File: config.mk
export PLATFORM = asap7
export DESIGN_NAME = seq_pattern_tx_flat
export DESIGN_NICKNAME = d
export VERILOG_FILES = /design/src/rtl/seq_pattern_tx_if.sv /design/src/rtl/seq_pattern_tx.sv /design/src/flat_wrapper.sv
export SDC_FILE = /design/constraint.sdc
export NUM_CORES = 1
export LEC_CHECK = 0
export BUFFER_PORTS_ARGS = -buffer_cell BUFx2_ASAP7_75t_R
export CORE_MARGIN = 1
export CORE_UTILIZATION = 50
export CORNER = TC
export CTS_CLUSTER_SIZE = 40
export DETAILED_ROUTE_END_ITERATION = 10
export PLACE_DENSITY = 0.79
export SYNTH_ARGS = -nofsm -noshare
export SYNTH_HDL_FRONTEND = slang
export SYNTH_SLANG_ARGS = --single-unit
File: constraint.sdc
# times in ps, capacitances in fF
create_clock -name clk -period 270 [get_ports clk]
set_input_delay 40.5 -clock clk [delete_from_list [all_inputs] [get_ports clk]]
set_output_delay 40.5 -clock clk [all_outputs]
set_load 1 [all_outputs]
File: src/rtl/seq_pattern_tx_if.sv
// Handshake and serial-output bundle between a pattern source and seq_pattern_tx.
interface seq_pattern_tx_if #(
    parameter int unsigned WIDTH = 8
);
    logic             start;
    logic             stop;
    logic [WIDTH-1:0] pattern;
    logic [3:0]       rpt;
    logic             seq_out;
    logic             frame;
    logic             busy;
    logic             done;

    // Requester side: issues start/stop and the pattern, observes the serial stream.
    modport master (
        output start, stop, pattern, rpt,
        input  seq_out, frame, busy, done
    );

    // Transmitter side.
    modport slave (
        input  start, stop, pattern, rpt,
        output seq_out, frame, busy, done
    );
endinterface

File: src/rtl/seq_pattern_tx.sv
// Serial pattern transmitter: latches a WIDTH-bit pattern on start and sends it
// MSB-first rpt+1 times, with GAP_CYCLES idle cycles between frames.
module seq_pattern_tx #(
    parameter int unsigned WIDTH      = 8,
    parameter int unsigned GAP_CYCLES = 2
) (
    input  logic             clk,
    input  logic             reset,
    seq_pattern_tx_if.slave  bus
);
    localparam int unsigned BW = (WIDTH > 2) ? $clog2(WIDTH) : 1;
    localparam int unsigned GW = (GAP_CYCLES > 0) ? $clog2(GAP_CYCLES + 1) : 1;

    typedef enum logic [1:0] {
        IDLE = 2'd0,
        SEND = 2'd1,
        GAP  = 2'd2
    } state_t;

    state_t           state_q;
    state_t           state_d;
    logic [WIDTH-1:0] pat_q;
    logic [WIDTH-1:0] sh_q;
    logic [BW-1:0]    bitcnt_q;
    logic [3:0]       rptcnt_q;
    logic [GW-1:0]    gapcnt_q;
    logic             done_q;

    logic             accept_c;
    logic             last_bit_c;
    logic             last_frame_c;
    logic             gap_last_c;

    assign accept_c     = (state_q == IDLE) && bus.start && !bus.stop;
    assign last_bit_c   = (bitcnt_q == BW'(WIDTH - 1));
    assign last_frame_c = (rptcnt_q == 4'd0);
    assign gap_last_c   = (gapcnt_q == GW'(GAP_CYCLES - 1));

    // State register.
    always_ff @(posedge clk or negedge reset) begin
        if (!reset) begin
            state_q <= IDLE;
        end else begin
            state_q <= state_d;
        end
    end

    // Next-state decode; stop overrides every transition.
    always_comb begin
        state_d = state_q;
        case (state_q)
            IDLE: begin
                if (accept_c) begin
                    state_d = SEND;
                end
            end
            SEND: begin
                if (last_bit_c) begin
                    if (last_frame_c) begin
                        state_d = IDLE;
                    end else if (GAP_CYCLES > 0) begin
                        state_d = GAP;
                    end
                end
            end
            GAP: begin
                if (gap_last_c) begin
                    state_d = SEND;
                end
            end
            default: state_d = IDLE;
        endcase
        if (bus.stop) begin
            state_d = IDLE;
        end
    end

    // Output decode: only SEND drives pattern bits; IDLE and GAP hold the line low.
    always_comb begin
        bus.seq_out = 1'b0;
        bus.frame   = 1'b0;
        bus.busy    = (state_q != IDLE);
        if (state_q == SEND) begin
            bus.seq_out = sh_q[WIDTH-1];
            bus.frame   = 1'b1;
        end
    end

    assign bus.done = done_q;

    // Datapath: pattern latch, shifter, bit/repeat/gap counters and the done pulse.
    always_ff @(posedge clk or negedge reset) begin
        if (!reset) begin
            pat_q    <= '0;
            sh_q     <= '0;
            bitcnt_q <= '0;
            rptcnt_q <= '0;
            gapcnt_q <= '0;
            done_q   <= 1'b0;
        end else begin
            done_q <= 1'b0;
            case (state_q)
                IDLE: begin
                    if (accept_c) begin
                        pat_q    <= bus.pattern;
                        sh_q     <= bus.pattern;
                        rptcnt_q <= bus.rpt;
                        bitcnt_q <= '0;
                    end
                end
                SEND: begin
                    sh_q     <= sh_q << 1;
                    bitcnt_q <= bitcnt_q + BW'(1);
                    if (last_bit_c) begin
                        if (last_frame_c) begin
                            done_q <= !bus.stop;
                        end else begin
                            rptcnt_q <= rptcnt_q - 4'd1;
                            if (GAP_CYCLES == 0) begin
                                sh_q     <= pat_q;
                                bitcnt_q <= '0;
                            end else begin
                                gapcnt_q <= '0;
                            end
                        end
                    end
                end
                GAP: begin
                    gapcnt_q <= gapcnt_q + GW'(1);
                    if (gap_last_c) begin
                        sh_q     <= pat_q;
                        bitcnt_q <= '0;
                    end
                end
                default: ;
            endcase
        end
    end
endmodule

File: src/flat_wrapper.sv
// flat-port wrapper written by rule: the top's interface ports become plain ports
module seq_pattern_tx_flat 
#(
    parameter int unsigned WIDTH      = 8,
    parameter int unsigned GAP_CYCLES = 2
)
  (clk, reset, bus_start, bus_stop, bus_pattern, bus_rpt, bus_seq_out, bus_frame, bus_busy, bus_done);
  seq_pattern_tx_if #(.WIDTH(WIDTH)) bus_i ();
  input  logic clk;
  input  logic reset;
  input wire logic [$bits(bus_i.start)-1:0] bus_start;
  input wire logic [$bits(bus_i.stop)-1:0] bus_stop;
  input wire logic [$bits(bus_i.pattern)-1:0] bus_pattern;
  input wire logic [$bits(bus_i.rpt)-1:0] bus_rpt;
  output wire logic [$bits(bus_i.seq_out)-1:0] bus_seq_out;
  output wire logic [$bits(bus_i.frame)-1:0] bus_frame;
  output wire logic [$bits(bus_i.busy)-1:0] bus_busy;
  output wire logic [$bits(bus_i.done)-1:0] bus_done;
  assign bus_i.start = bus_start;
  assign bus_i.stop = bus_stop;
  assign bus_i.pattern = bus_pattern;
  assign bus_i.rpt = bus_rpt;
  assign bus_seq_out = bus_i.seq_out;
  assign bus_frame = bus_i.frame;
  assign bus_busy = bus_i.busy;
  assign bus_done = bus_i.done;
  seq_pattern_tx #(.WIDTH(WIDTH), .GAP_CYCLES(GAP_CYCLES)) u_core (.clk(clk), .reset(reset), .bus(bus_i));
endmodule
# [Yosys cells after proc, flatten, opt, wreduce, memory -nomap -nowiden]
# Index checks and enable logic that the tools add are counted.
[classes] shifts=0 bitwise=0 eq_ne=11 add_sub_neg=3 div=0 order_cmp=0 n_mul=0 mux=24 n_reduce_logical=14
[op_table] op="8-bit one-hot mux with 3 select lines" n=1
[op_table] op="8-bit two-way mux" n=2
[op_table] op="2-bit two-way mux" n=7
[op_table] op="4-bit two-way mux" n=3
[op_table] op="3-bit by 2-bit inequality test with 1-bit output, second input constant" n=3
[op_table] op="3-bit one-hot mux with 3 select lines" n=1
[op_table] op="3-bit AND reduction" n=3
[op_table] op="4-bit one-hot mux with 2 select lines" n=1
[op_table] op="3-bit two-way mux" n=2
[op_table] op="2-bit by 1-bit inequality test with 1-bit output, second input constant" n=3
[op_table] op="2-bit one-hot mux with 3 select lines" n=1
[op_table] op="2-bit nonzero test" n=3
[op_table] op="1-bit two-way mux" n=5
[op_table] op="2-bit by 1-bit == test with 1-bit output, second input constant" n=2
[op_table] op="4-bit logical NOT" n=1
[op_table] op="2-bit one-hot mux with 2 select lines" n=1
[op_table] op="4-bit AND reduction" n=1
[op_table] op="4-bit by 1-bit subtractor with 4-bit output, second input constant" n=1
[op_table] op="3-bit by 1-bit adder with 3-bit output, second input constant" n=1
[op_table] op="3-bit == test, second input constant" n=1
[op_table] op="3-bit nonzero test" n=1
[op_table] op="2-bit by 1-bit adder with 2-bit output, second input constant" n=1
[op_table] op="2-bit == test, second input constant" n=1
[op_table] op="1-bit logical AND" n=2
[op_table] op="4 further kinds" n=4
[totals] mem_bits_rw=0 mem_bits_ro=0 elab_cells=59 latchBits=0 register_bits=28 memories=0

# [Logic depth before layout (Yosys ltp)]
# Gate-level depths: netlist of the first run.
[logic_depth] depth_word=6 ltp_mapped=7 mapped_depth_nobuf=4

# [Worst setup path after synthesis of the first run]
# No wires, ideal clock.
[synth_path] kind="register to register" from="register u_core.state_q[1]" to="register u_core.sh_q[1]" t_arrival_ps=201.0 setup_time_ps=27.7 path_stages_with_launch=8 t_required_ps=242.3 path_slack_ps=41.3 n_path_buf=3 cell_sequence="DFFASRHQNx1 -> BUFx12f -> INVx1 -> BUFx3 -> BUFx3 -> NAND2x1 -> AO31x2 -> OAI21x1"
[synth_between] elab_chain_cells=5
[synth_rtl] item="start: declaration" line_no="seq_pattern_tx.sv:20" text="state_t state_q;"
[synth_rtl] item="start signal: assignment" line_no="seq_pattern_tx.sv:44" text="state_q <= state_d;"
[synth_rtl] item="2-bit logical NOT" line_no="seq_pattern_tx.sv:34, seq_pattern_tx.sv:102"
[synth_rtl] item="1-bit logical AND (2 in series)" line_no="seq_pattern_tx.sv:34" text="assign accept_c = (state_q == IDLE) && bus.start && !bus.stop;"
[synth_rtl] item="2-bit by 1-bit inequality test with 1-bit output (no line)"
[synth_rtl] item="3-bit AND reduction (no line)"
[synth_rtl] item="end signal: assignment" line_no="seq_pattern_tx.sv:106" text="sh_q <= bus.pattern;"
[synth_rtl] item="end signal: assignment" line_no="seq_pattern_tx.sv:112" text="sh_q <= sh_q << 1;"
[synth_rtl] item="end signal: assignment" line_no="seq_pattern_tx.sv:120" text="sh_q <= pat_q;"
[synth_rtl] item="end: declaration" line_no="seq_pattern_tx.sv:23" text="logic [WIDTH-1:0] sh_q;"
# Several ways; a longest one is shown, not always the timed one.
# A chain may end at the register's enable or synchronous reset.

# [Worst setup path after layout of the first run]
[layout_path] from="register u_core.state_q[1]" to="register u_core.sh_q[0]"
# Same word-level chain as after synthesis.

==> results of run 1 <==
## synthesized netlist by cell type
master / n / share of area [%]
AND3x1: 5 / 1.7
AND4x1: 2 / 0.78
AO21x1: 24 / 8.1
AO221x1: 3 / 1.7
AO31x2: 8 / 7.2
AO32x1: 1 / 0.45
AOI21x1: 1 / 0.45
BUFx12f: 1 / 1.0
BUFx2: 6 / 1.7
BUFx3: 5 / 1.7
BUFx6f: 1 / 0.56
DFFASRHQNx1: 28 / 41
INVx1: 16 / 2.7
INVx2: 1 / 0.22
NAND2x1: 21 / 7.1
NAND2x2: 2 / 1.1
NOR2x1: 11 / 3.7
NOR3x1: 1 / 0.62
OA211x2: 14 / 6.3
OA21x2: 6 / 2.4
OAI21x1: 7 / 3.1
OAI22x1: 2 / 1.1
OR2x2: 6 / 2.0
OR3x1: 4 / 1.3
OR3x2: 1 / 0.39
OR4x1: 3 / 1.2
TIEHIx1: 1 / 0.17
XNOR2x2: 1 / 0.62
## cell usage in the layout (no fill, tap or decap)
master       netlist  routed
INVx1             16      16
AO31x2             8       8
OR4x1              3       3
OAI21x1            7       7
BUFx8              0       1
OR3x1              4       4
TIEHIx1            1      28
AO21x1            24      24
NOR3x1             1       1
OR3x2              1       1
AND4x1             2       2
XNOR2x2            1       1
NAND2x1           21      20
BUFx2              6      23
INVx2              1       1
OA21x2             6       6
NAND2x2            2       3
AND3x1             5       5
BUFx3              5      18
NOR2x1            11      11
AOI21x1            1       1
AO32x1             1       1
OA211x2           14      14
DFFASRHQNx1       28      28
BUFx6f             1       2
OAI22x1            2       2
AO221x1            3       3
OR2x2              6       6
## power groups by stage
| stage | combinational (uW) | sequential [uW] | clock [uW] |
|---|---|---|---|
| 6_report | 128 | 156 | 60.8 |
| 2_1_floorplan | 99.3 | 160 | 0 |
| 3_5_place_dp | 123 | 160 | 0 |
| 5_1_grt | 134 | 158 | 64.7 |
| 4_1_cts | 125 | 156 | 61.8 |
| 3_3_place_gp | 121 | 160 | 0 |
## critical path: cells and delay by family, from the launching register on
| kind | cells | cell delay (ps) |
|---|---|---|
| buffers and inverters | 2 | 60 |
| and+or+nand+nor | 1 | 36 |
| DFF | 1 | 74 |
| AOI/OAI and AO/OA | 2 | 75 |
## timing repair
action | CTS | global route
setup buffers | 2 | 7
hold buffers | 1 | 0
setup endpoints to repair | 2 | 3
resized for setup | 2 | 1
pin swaps | 0 | 1
endpoints found under the hold margin | 1 | 0
## per-layer routing
metal | vias up | routed length [um]
M7 | - | 0
M5 | 0 | 19
M3 | 96 | 207
M4 | 21 | 36
M6 | 0 | 0
M1 | 721 | -
M2 | 1036 | 175
## kinds of logic (layout without fill, tap and decap cells)
kind of cell,after synthesis,in the layout
AO/OA/AOI/OAI,66,66
AND/OR/NAND/NOR,56,56
buffers and inverters,30,61
flip-flops,28,28
other,1,28
XOR/XNOR,1,1
## sequential cells by signal (all words and copies together), names as in the netlist
| register | flops |
|---|---|
| u_core.bitcnt_q | 3 |
| u_core.bus.done | 1 |
| u_core.gapcnt_q | 2 |
| u_core.pat_q | 8 |
| u_core.rptcnt_q | 4 |
| u_core.sh_q | 8 |
| u_core.state_q | 2 |
## worst paths after layout
kind | depth (start not counted) | slack (ps) | endpoint | start
worst max-delay path | 5 | 8 | u_core.sh_q[0]$_DFFE_PN0P_ | u_core.state_q[1]$_DFFE_PN0P_
worst min-delay path | 1 | -4 | u_core.rptcnt_q[2]$_DFFE_PN0P_ | reset
worst max register to register | 5 | 8 | u_core.sh_q[0]$_DFFE_PN0P_ | u_core.state_q[1]$_DFFE_PN0P_
worst min register to register | 1 | 60 | u_core.bitcnt_q[2]$_DFFE_PN0P_ | u_core.bitcnt_q[2]$_DFFE_PN0P_
max in group asynchronous | 1 | 237 | u_core.sh_q[1]$_DFFE_PN0P_ | reset
min in group clk | 2 | 1 | u_core.pat_q[0]$_DFFE_PN0P_ | bus_pattern[0]
## through the flow
step | total power (uW) | setup WS [ps] | hold slack (ps) | instances
3_5_place_dp | 283 | 24.5 | 63.6 | 278
6_report | 345 | 8.23 | -4.25 | 292
4_1_cts | 343 | 0.417 | 0.446 | 285
5_1_grt | 357 | 0.415 | 0.380 | 292
3_3_place_gp | 281 | 26.9 | 62.2 | 278
2_1_floorplan | 259 | 41.3 | 19.3 | 209
## final cells by class
| class | instances | area, um^2 | share of cell area [%] |
|---|---|---|---|
| Tap cell | 52 | 1.52 | 4.86 |
| Tie cell | 28 | 1.22 | 3.92 |
| Sequential cell | 28 | 10.6 | 34.0 |
| Inverter | 17 | 0.758 | 2.43 |
| Multi-Input combinational cell | 123 | 13.4 | 42.9 |
| Timing Repair Buffer | 40 | 3.32 | 10.6 |
| Clock buffer | 4 | 0.394 | 1.26 |
==> results by group, run 1 <==
Synthesis
  – Parity-gate share of the synthesized area counting xor and xnor cells: less than 1%
  – Sequential element share of the synthesized area: between 40% and 50%
  – FF+latch count, synth: 28
  – Post-Synthesis Cell Area: 26.0 um^2
  – Post-synthesis average cell area: between 0.1 and 0.15 um^2
  – Gate count after technology mapping: roughly 180
  – Adder-cell area share of the yosys netlist: 0%
  – Synth cell types: 28
  – Largest family of logic cells by synthesized area: compound AO/OA/AOI/OAI gates
  – Compound-cell area share of the yosys netlist: 30.7%
  – Synthesized-area fraction occupied by and/or/nand/nor cells: roughly 20%
  – Number of warnings reported in the yosys synthesis log: 1

Floorplan
  – Initial Util: about half
  – Num rows: 26
  – Area of the placeable core: between 50 and 60 um^2
  – I/O Pins: 20
  – Die span in x: just over 9 um
  – Total Die Area: around 85 um^2
  – Die Ht: 9.21 um

Clock tree
  – Clock edge transition at the registers on the reported setup and hold paths: around 47 ps
  – Num CTS Buffers: 3
  – Clk sinks: 28
  – CTS H-tree depth: 1
  – TritonCTS clock tree: built
  – Root Buffer: BUFx2
  – Number of buffers between clock root and the deepest sink: 2
  – Clock latency of the later-clocked register in the worst-skew pair: roughly 53 ps

Timing
  – Unrepaired setup endpoints after global routing: false
  – Hold slack: -4.25 ps
  – Actual slew at the worst max-slew pin: around 130 ps
  – Slew margin rel.: roughly 60%
  – Share of the cycle needed by the critical path after routing: about 97%
  – Count of pins over their slew limit: 0
  – Final Critical Period: ~260 ps
  – Count of endpoints failing hold in the final timing report: 10
  – Setup TNS: 0 ps
  – Setup skew after layout: 5.17 ps
  – Finish-stage setup viols: 0
  – Maximum frequency from static timing analysis: 3.82 GHz

Layout
  – End-of-flow core utilization: just over 60%
  – Share of cells above drive strength 1: about a third
  – Diodes inserted: 0
  – Synthesis-to-finish area growth: 19.9%
  – Final Cell Area: roughly 31 um^2
  – Net count, final: 257
  – Filler Cell Count: 270

Drt
  – Number of DRC markers after the initial detailed-route iteration: 71
  – Drt total wl: roughly 440 um
  – DRC violations left: 0
  – Vias after detailed routing: between 1500 and 2000
  – Vias per cell: approximately 6.4
  – Number of nets still failing antenna checks after routing: 0
  – Total iterations of the first detailed-routing run: 4
  – DR WL/cell: about 1.5 um

Setup path
  – Cells traversed along the worst timing path: BUFx3, BUFx3, AO31x2, NAND2x2, OA21x2
  – Crit Path Category: flop to flop
  – Worst-path cell with the longest stage delay: DFFASRHQNx1
  – Critical Path AT: around 300 ps
  – Worst endpoint required time: around 300 ps
  – Crit end category: flop
  – Largest fanout on the critical path: 19
  – Cell repeated most along the worst path: BUFx3
  – Largest incremental delay on the critical path: between 70 and 80 ps
  – Kind of launch point of the worst setup path: flop

Pwr
  – P_int: 227 uW
  – Switching power: around 120 uW
  – Clock network power share: 17.6%
  – Max rail drop VDD: 2.43 mV
  – Combinational Power Share: between 30 and 40%
  – PwrDens: 11100 nW/um^2
  – Fraction of power consumed by sequential logic: a little under half
  – P_leak: about 0.021 uW
  – Switching power share of the total: roughly a third

GRT
  – GR peak layer: M2
  – M4 Track Usage GR: under 10%
  – GRT Residual Overflow: 0
  – Vias in the first global route: 1701
  – Global-route wire length before repair: 730 um
  – Largest net degree at the start of global routing: 29
  – M3 usage in global routing: between 10% and 20%
  – Total global routing track utilization: approximately 6.4%
  – M2 usage in global routing: about 16%

Job
  – Maximum Capacitance Violations: 0

Placement
  – Number of buffers inserted by port buffering: 19
  – Cell area reported after detailed placement: 29.8 um^2
  – Total half-perimeter wirelength after legalization and detailed placement: 316 um
  – Weighted congestion at the end of routability-driven global placement: 0.504

Outcome
  – Run status: finished, violations left
  – Violations in the final reports: negative hold slack

Min path
  – Classification of the worst-slack hold path: input port to async pin
Note: power is estimated with default switching activity, not from simulation.
==> run 2: changes to the inputs <==
- CORE_UTILIZATION: 50 -> 35
- PLACE_DENSITY: 0.79 -> 0.62
==> run 2 against run 1 <==
The flow now finishes without violations. Combinational power is essentially flat. Flip-flop and latch count is the same. Wire length grew 5.3%. Critical endpoint is now bus_frame. Largest power group unchanged.
==> results by group, run 2 (synthesis gave the netlist of run 1 again) <==
Pwr
  – Switching power: about 120 uW
  – P_int: 227 uW
  – Fraction of power consumed by sequential logic: between 40% and 50%
  – Combinational Power Share: about two fifths
  – Max rail drop VDD: around 2.6 mV
  – Clock network power share: between 10% and 20%
  – P_leak: around 0.02 uW
  – Switching power share of the total: about a third
  – PwrDens: between 10000 and 15000 nW/um^2

Floorplan
  – Initial Util: a little over a third
  – Total Die Area: 113 um^2
  – Area of the placeable core: between 70 and 80 um^2
  – Die span in x: approximately 11 um
  – I/O Pins: 20
  – Die Ht: 10.6 um
  – Num rows: 31

Layout
  – Synthesis-to-finish area growth: 20.1%
  – Net count, final: about 250
  – Share of cells above drive strength 1: 33.9%
  – Diodes inserted: 0
  – Biggest regs: u_core.pat_q x8, u_core.sh_q x8, u_core.rptcnt_q x4
  – Most frequent cells in the layout: 28 x DFFASRHQNx1, 28 x TIEHIx1, 24 x AO21x1
  – Non-filler cells in the finished layout: just under 300

Timing
  – Setup skew after layout: slightly above 6 ps
  – Maximum frequency from static timing analysis: around 3.8 GHz
  – Finish-stage setup viols: 0
  – Actual slew at the worst max-slew pin: roughly 120 ps
  – Unrepaired setup endpoints after global routing: true
  – Count of pins over their slew limit: 0
  – Minimum setup slack in the final design: just under 7 ps
  – Slew margin rel.: about three fifths
  – Share of the cycle needed by the critical path after routing: 97.4%
  – Setup TNS: 0 ps
  – Final Critical Period: about 260 ps
  – Hold slack: roughly 0.43 ps
  – Count of endpoints failing hold in the final timing report: 0

Min path
  – Classification of the worst-slack hold path: input port to async pin

Clock tree
  – Num CTS Buffers: 3
  – Clk sinks: 28
  – Root Buffer: BUFx2
  – Number of buffers between clock root and the deepest sink: 2
  – Clock edge transition at the registers on the reported setup and hold paths: just under 50 ps
  – TritonCTS clock tree: built
  – Clock latency of the later-clocked register in the worst-skew pair: approximately 53 ps
  – CTS H-tree depth: 1

Drt
  – Drt total wl: roughly 460 um
  – Total iterations of the first detailed-routing run: 4
  – Vias per cell: approximately 6
  – DR WL/cell: ~1.5 um
  – Number of DRC markers after the initial detailed-route iteration: 32
  – Number of nets still failing antenna checks after routing: 0
  – Vias after detailed routing: around 1800
  – DRC violations left: 0

Placement
  – Placed Cells incl. Taps: 289
  – Total half-perimeter wirelength after legalization and detailed placement: around 340 um
  – Weighted congestion at the end of routability-driven global placement: between 0.5 and 0.6
  – Post-place setup slack: about 28 ps
  – Number of buffers inserted by port buffering: 19

Setup path
  – Worst endpoint required time: between 200 and 250 ps
  – Depth of the most critical reg-to-reg path: 7
  – Reg2Reg Capture Point: u_core.sh_q[0]$_DFFE_PN0P_
  – Largest fanout on the critical path: 8
  – Worst setup path startpoint: u_core.state_q[1]$_DFFE_PN0P_
  – Crit end category: primary output
  – R2R setup slack: ~16 ps
  – Critical Path AT: ~220 ps
  – Crit Path Category: flop to primary output
  – Kind of launch point of the worst setup path: flop
  – Crit Reg-Reg Startpoint: u_core.state_q[1]$_DFFE_PN0P_

GRT
  – Largest net degree at the start of global routing: 29
  – Total global routing track utilization: under 10%
  – GRT Residual Overflow: 0
  – Global-route wire length before repair: roughly 760 um
  – Vias in the first global route: around 1700

Job
  – Maximum Capacitance Violations: 0

Outcome
  – Run status: complete, no violations
## run 2: cell count changes in the layout (fill, tap and decap cells not counted)
cell	change
BUFx4f	+1
BUFx6f	+1
BUFx3	-6
## run 2: worst max-delay path by stage
stage                                 endpoint  slack [ps]  depth (start not counted)
floorplan           u_core.sh_q[1]$_DFFE_PN0P_          41                          7
global placement    u_core.sh_q[0]$_DFFE_PN0P_          31                          4
detailed placement  u_core.sh_q[0]$_DFFE_PN0P_          28                          4
CTS                                bus_seq_out           4                          5
global route                         bus_frame          -2                          5
finish                               bus_frame           7                          5
## run 2: what timing repair did
action,4_1_cts,5_1_grt
endpoints found under the setup margin,2,2
gates resized for setup,2,1
hold buffers,1,0
setup buffers,3,1
hold endpoints to repair,1,0
## run 2: layout make-up
class | instances | area, um^2
tie | 28 | 1.22
fill | 367 | 40.6
sequential | 28 | 10.6
tap | 62 | 1.81
timing repair buffer | 36 | 3.06
inverter | 17 | 0.758
clock buffer | 4 | 0.394
multi-input combinational | 123 | 13.4
## run 2: critical path, stage by stage, from the launching register on
cell	delay, ps
DFFASRHQNx1	74
BUFx6f	25
NAND2x2	14
BUFx3	28
INVx1	10
BUFx2	19
## run 2: metrics by stage
step	area (um^2)	utilization (%)	power [uW]
floorplan	27.2	-	259
global placement	30.3	42.1	286
finish	31.2	43.5	345
global route	31.2	43.5	358
detailed placement	30.3	42.1	287
CTS	31.1	43.3	347
## run 2: power groups by stage
stage / combinational (uW) / clock, uW / sequential, uW
final: 131 / 60.6 / 153
after global routing: 138 / 64.5 / 155
after CTS: 131 / 62.2 / 153
after global placement: 128 / 0 / 158
after floorplan: 99.3 / 0 / 160
after detailed placement: 129 / 0 / 158
## run 2: per-layer routing
metal	vias to the layer above	routed length, um	GRT usage [%]
M1	713	-	-
M2	1001	199	13.0
M3	73	215	9.57
M4	16	27	0.762
M5	0	17	2.19
M6	0	0	0
M7	-	0	0
==> run 3: changes to the inputs <==
- REMOVE_ABC_BUFFERS: default -> 1
- SLEW_MARGIN: default -> 5
==> run 3 against run 2 <==
The run now ends with negative hold slack unresolved. Worst setup slack improved by 2.8 ps. Largest power group unchanged. Combinational power about the same. Clock power hardly changed.
==> results by group, run 3 (synthesis gave the netlist of run 1 again) <==
GRT
  – Total global routing track utilization: roughly 5.3%
  – Largest net degree at the start of global routing: 29
  – M2 usage in global routing: a little under an eighth
  – M3 usage in global routing: 10.8%
  – GR peak layer: M2
  – Vias in the first global route: between 1500 and 2000
  – GRT Residual Overflow: 0
  – Global-route wire length before repair: a little under 800 um
  – M4 Track Usage GR: ~1.2%

Floorplan
  – Num rows: 31
  – Die Ht: ~11 um
  – Die span in x: 10.6 um
  – I/O Pins: 20
  – Total Die Area: around 110 um^2
  – Area of the placeable core: about 72 um^2
  – Initial Util: a little over a third

Setup path
  – Cell count along the critical path: 7
  – Largest fanout on the critical path: 16
  – Critical Path AT: between 200 and 300 ps
  – Reg2Reg Capture Point: u_core.sh_q[7]$_DFFE_PN0P_
  – Crit Reg-Reg Startpoint: u_core.state_q[1]$_DFFE_PN0P_
  – Largest incremental delay on the critical path: approximately 71 ps
  – Crit end category: flop
  – Family with the most delay on the worst path: buffers and inverters
  – Depth of the most critical reg-to-reg path: 7
  – Cells traversed along the worst timing path: BUFx6f, BUFx3, BUFx3, NAND2x1, OA211x2, AO31x2, OAI21x1
  – Crit Path Category: flop to flop
  – Worst endpoint required time: 303 ps
  – Cell repeated most along the worst path: BUFx3
  – R2R setup slack: around 10 ps
  – Kind of launch point of the worst setup path: flop
  – Buf+Inv Stages, Crit Path: 3
  – Worst-path cell with the longest stage delay: DFFASRHQNx1

Pwr
  – PwrDens: 11100 nW/um^2
  – P_leak: 0.0204 uW
  – Max rail drop VDD: 2.11 mV

Layout
  – Diodes inserted: 0
  – Synthesis-to-finish area growth: 20.4%
  – Net count, final: between 200 and 300
  – Most frequent cells in the layout: 28 x DFFASRHQNx1, 28 x TIEHIx1, 24 x AO21x1, 24 x BUFx2, 21 x NAND2x1
  – Share of cells above drive strength 1: about a third
  – Biggest regs: u_core.pat_q x8, u_core.sh_q x8, u_core.rptcnt_q x4

Clock tree
  – Root Buffer: BUFx2
  – Num CTS Buffers: 3
  – CTS H-tree depth: 1
  – Clk sinks: 28
  – TritonCTS clock tree: built
  – Clock edge transition at the registers on the reported setup and hold paths: 47 ps
  – Clock latency of the later-clocked register in the worst-skew pair: just over 50 ps
  – Number of buffers between clock root and the deepest sink: 2

Timing
  – Slew margin rel.: 60.8%
  – Count of pins over their slew limit: 0
  – Finish-stage setup viols: 0
  – Count of endpoints failing hold in the final timing report: 1
  – Setup skew after layout: around 4.7 ps
  – Minimum setup slack in the final design: roughly 10 ps
  – Share of the cycle needed by the critical path after routing: just under 100%
  – Setup TNS: 0 ps
  – Maximum frequency from static timing analysis: between 3 and 4 GHz
  – Unrepaired setup endpoints after global routing: false
  – Actual slew at the worst max-slew pin: about 130 ps
  – Hold slack: -0.0582 ps
  – Final Critical Period: ~260 ps

Drt
  – Vias per cell: between 6 and 7
  – Number of nets still failing antenna checks after routing: 0
  – Total iterations of the first detailed-routing run: 2
  – Drt total wl: 460 um
  – Vias after detailed routing: 1811
  – DRC violations left: 0
  – DR WL/cell: around 1.5 um
  – Number of DRC markers after the initial detailed-route iteration: 31

Outcome
  – Run status: finished, violations left
  – Violations in the final reports: negative hold slack

Job
  – Maximum Capacitance Violations: 0

Placement
  – Post-place setup slack: 20.7 ps
  – Total half-perimeter wirelength after legalization and detailed placement: 334 um
  – Weighted congestion at the end of routability-driven global placement: 0.553
  – Number of buffers inserted by port buffering: 19

Min path
  – Classification of the worst-slack hold path: input port to async pin
==> run 3: worst max-delay path by stage <==
stage / end / start
2_1_floorplan: u_core.rptcnt_q[0]$_DFFE_PN0P_ / u_core.state_q[1]$_DFFE_PN0P_
3_3_place_gp: u_core.sh_q[0]$_DFFE_PN0P_ / u_core.state_q[0]$_DFFE_PN0P_
3_5_place_dp: u_core.sh_q[0]$_DFFE_PN0P_ / u_core.state_q[0]$_DFFE_PN0P_
4_1_cts: bus_seq_out / u_core.state_q[1]$_DFFE_PN0P_
5_1_grt: bus_seq_out / u_core.state_q[1]$_DFFE_PN0P_
6_report: u_core.sh_q[7]$_DFFE_PN0P_ / u_core.state_q[1]$_DFFE_PN0P_
==> run 3: final cells by class <==
cell class / instances / area, um^2
Tie cell: 28 / 1.22
Clock buffer: 4 / 0.394
Sequential cell: 28 / 10.6
Multi-Input combinational cell: 123 / 13.3
Fill cell: 387 / 40.5
Inverter: 17 / 0.758
Timing Repair Buffer: 39 / 3.22
Tap cell: 62 / 1.81
==> run 3: routing by layer <==
metal / wire length, um / vias up
M1: - / 719
M2: 188 / 1008
M3: 223 / 66
M4: 28 / 18
M5: 19 / 0
M6: 0 / 0
M7: 0 / -
==> run 3: through the flow <==
stage               cell area (um^2)  instances  power, uW  utilization, %  hold WS, ps
floorplan                       25.9        196        255               -         19.3
global placement                30.1        288        285            41.9         63.7
detailed placement              30.1        288        286            41.9         64.1
CTS                             30.9        295        346            42.9        0.173
global route                    31.3        301        360            43.6        0.527
finish                          31.3        301        347            43.6      -0.0582
==> run 3: worst reg2reg max path, stage delays in order, from the launching register on <==
cell and delay (ps):
DFFASRHQNx1 71, BUFx6f 22, BUFx3 26, BUFx3 40, NAND2x1 15, OA211x2 36
AO31x2 22, OAI21x1 11
==> run 3: repair_timing <==
item	in CTS	in global routing
setup buffers	3	4
endpoints found under the setup margin	2	1
hold buffers	0	2
gates resized for setup	2	0
pin swaps	0	0
endpoints found under the hold margin	0	2
==> run 3: power breakdown <==
group	internal [uW]	switching, uW	total [uW]
registers	133	20.3	154
logic	70.8	61.3	132
clock network	24.0	36.8	60.8
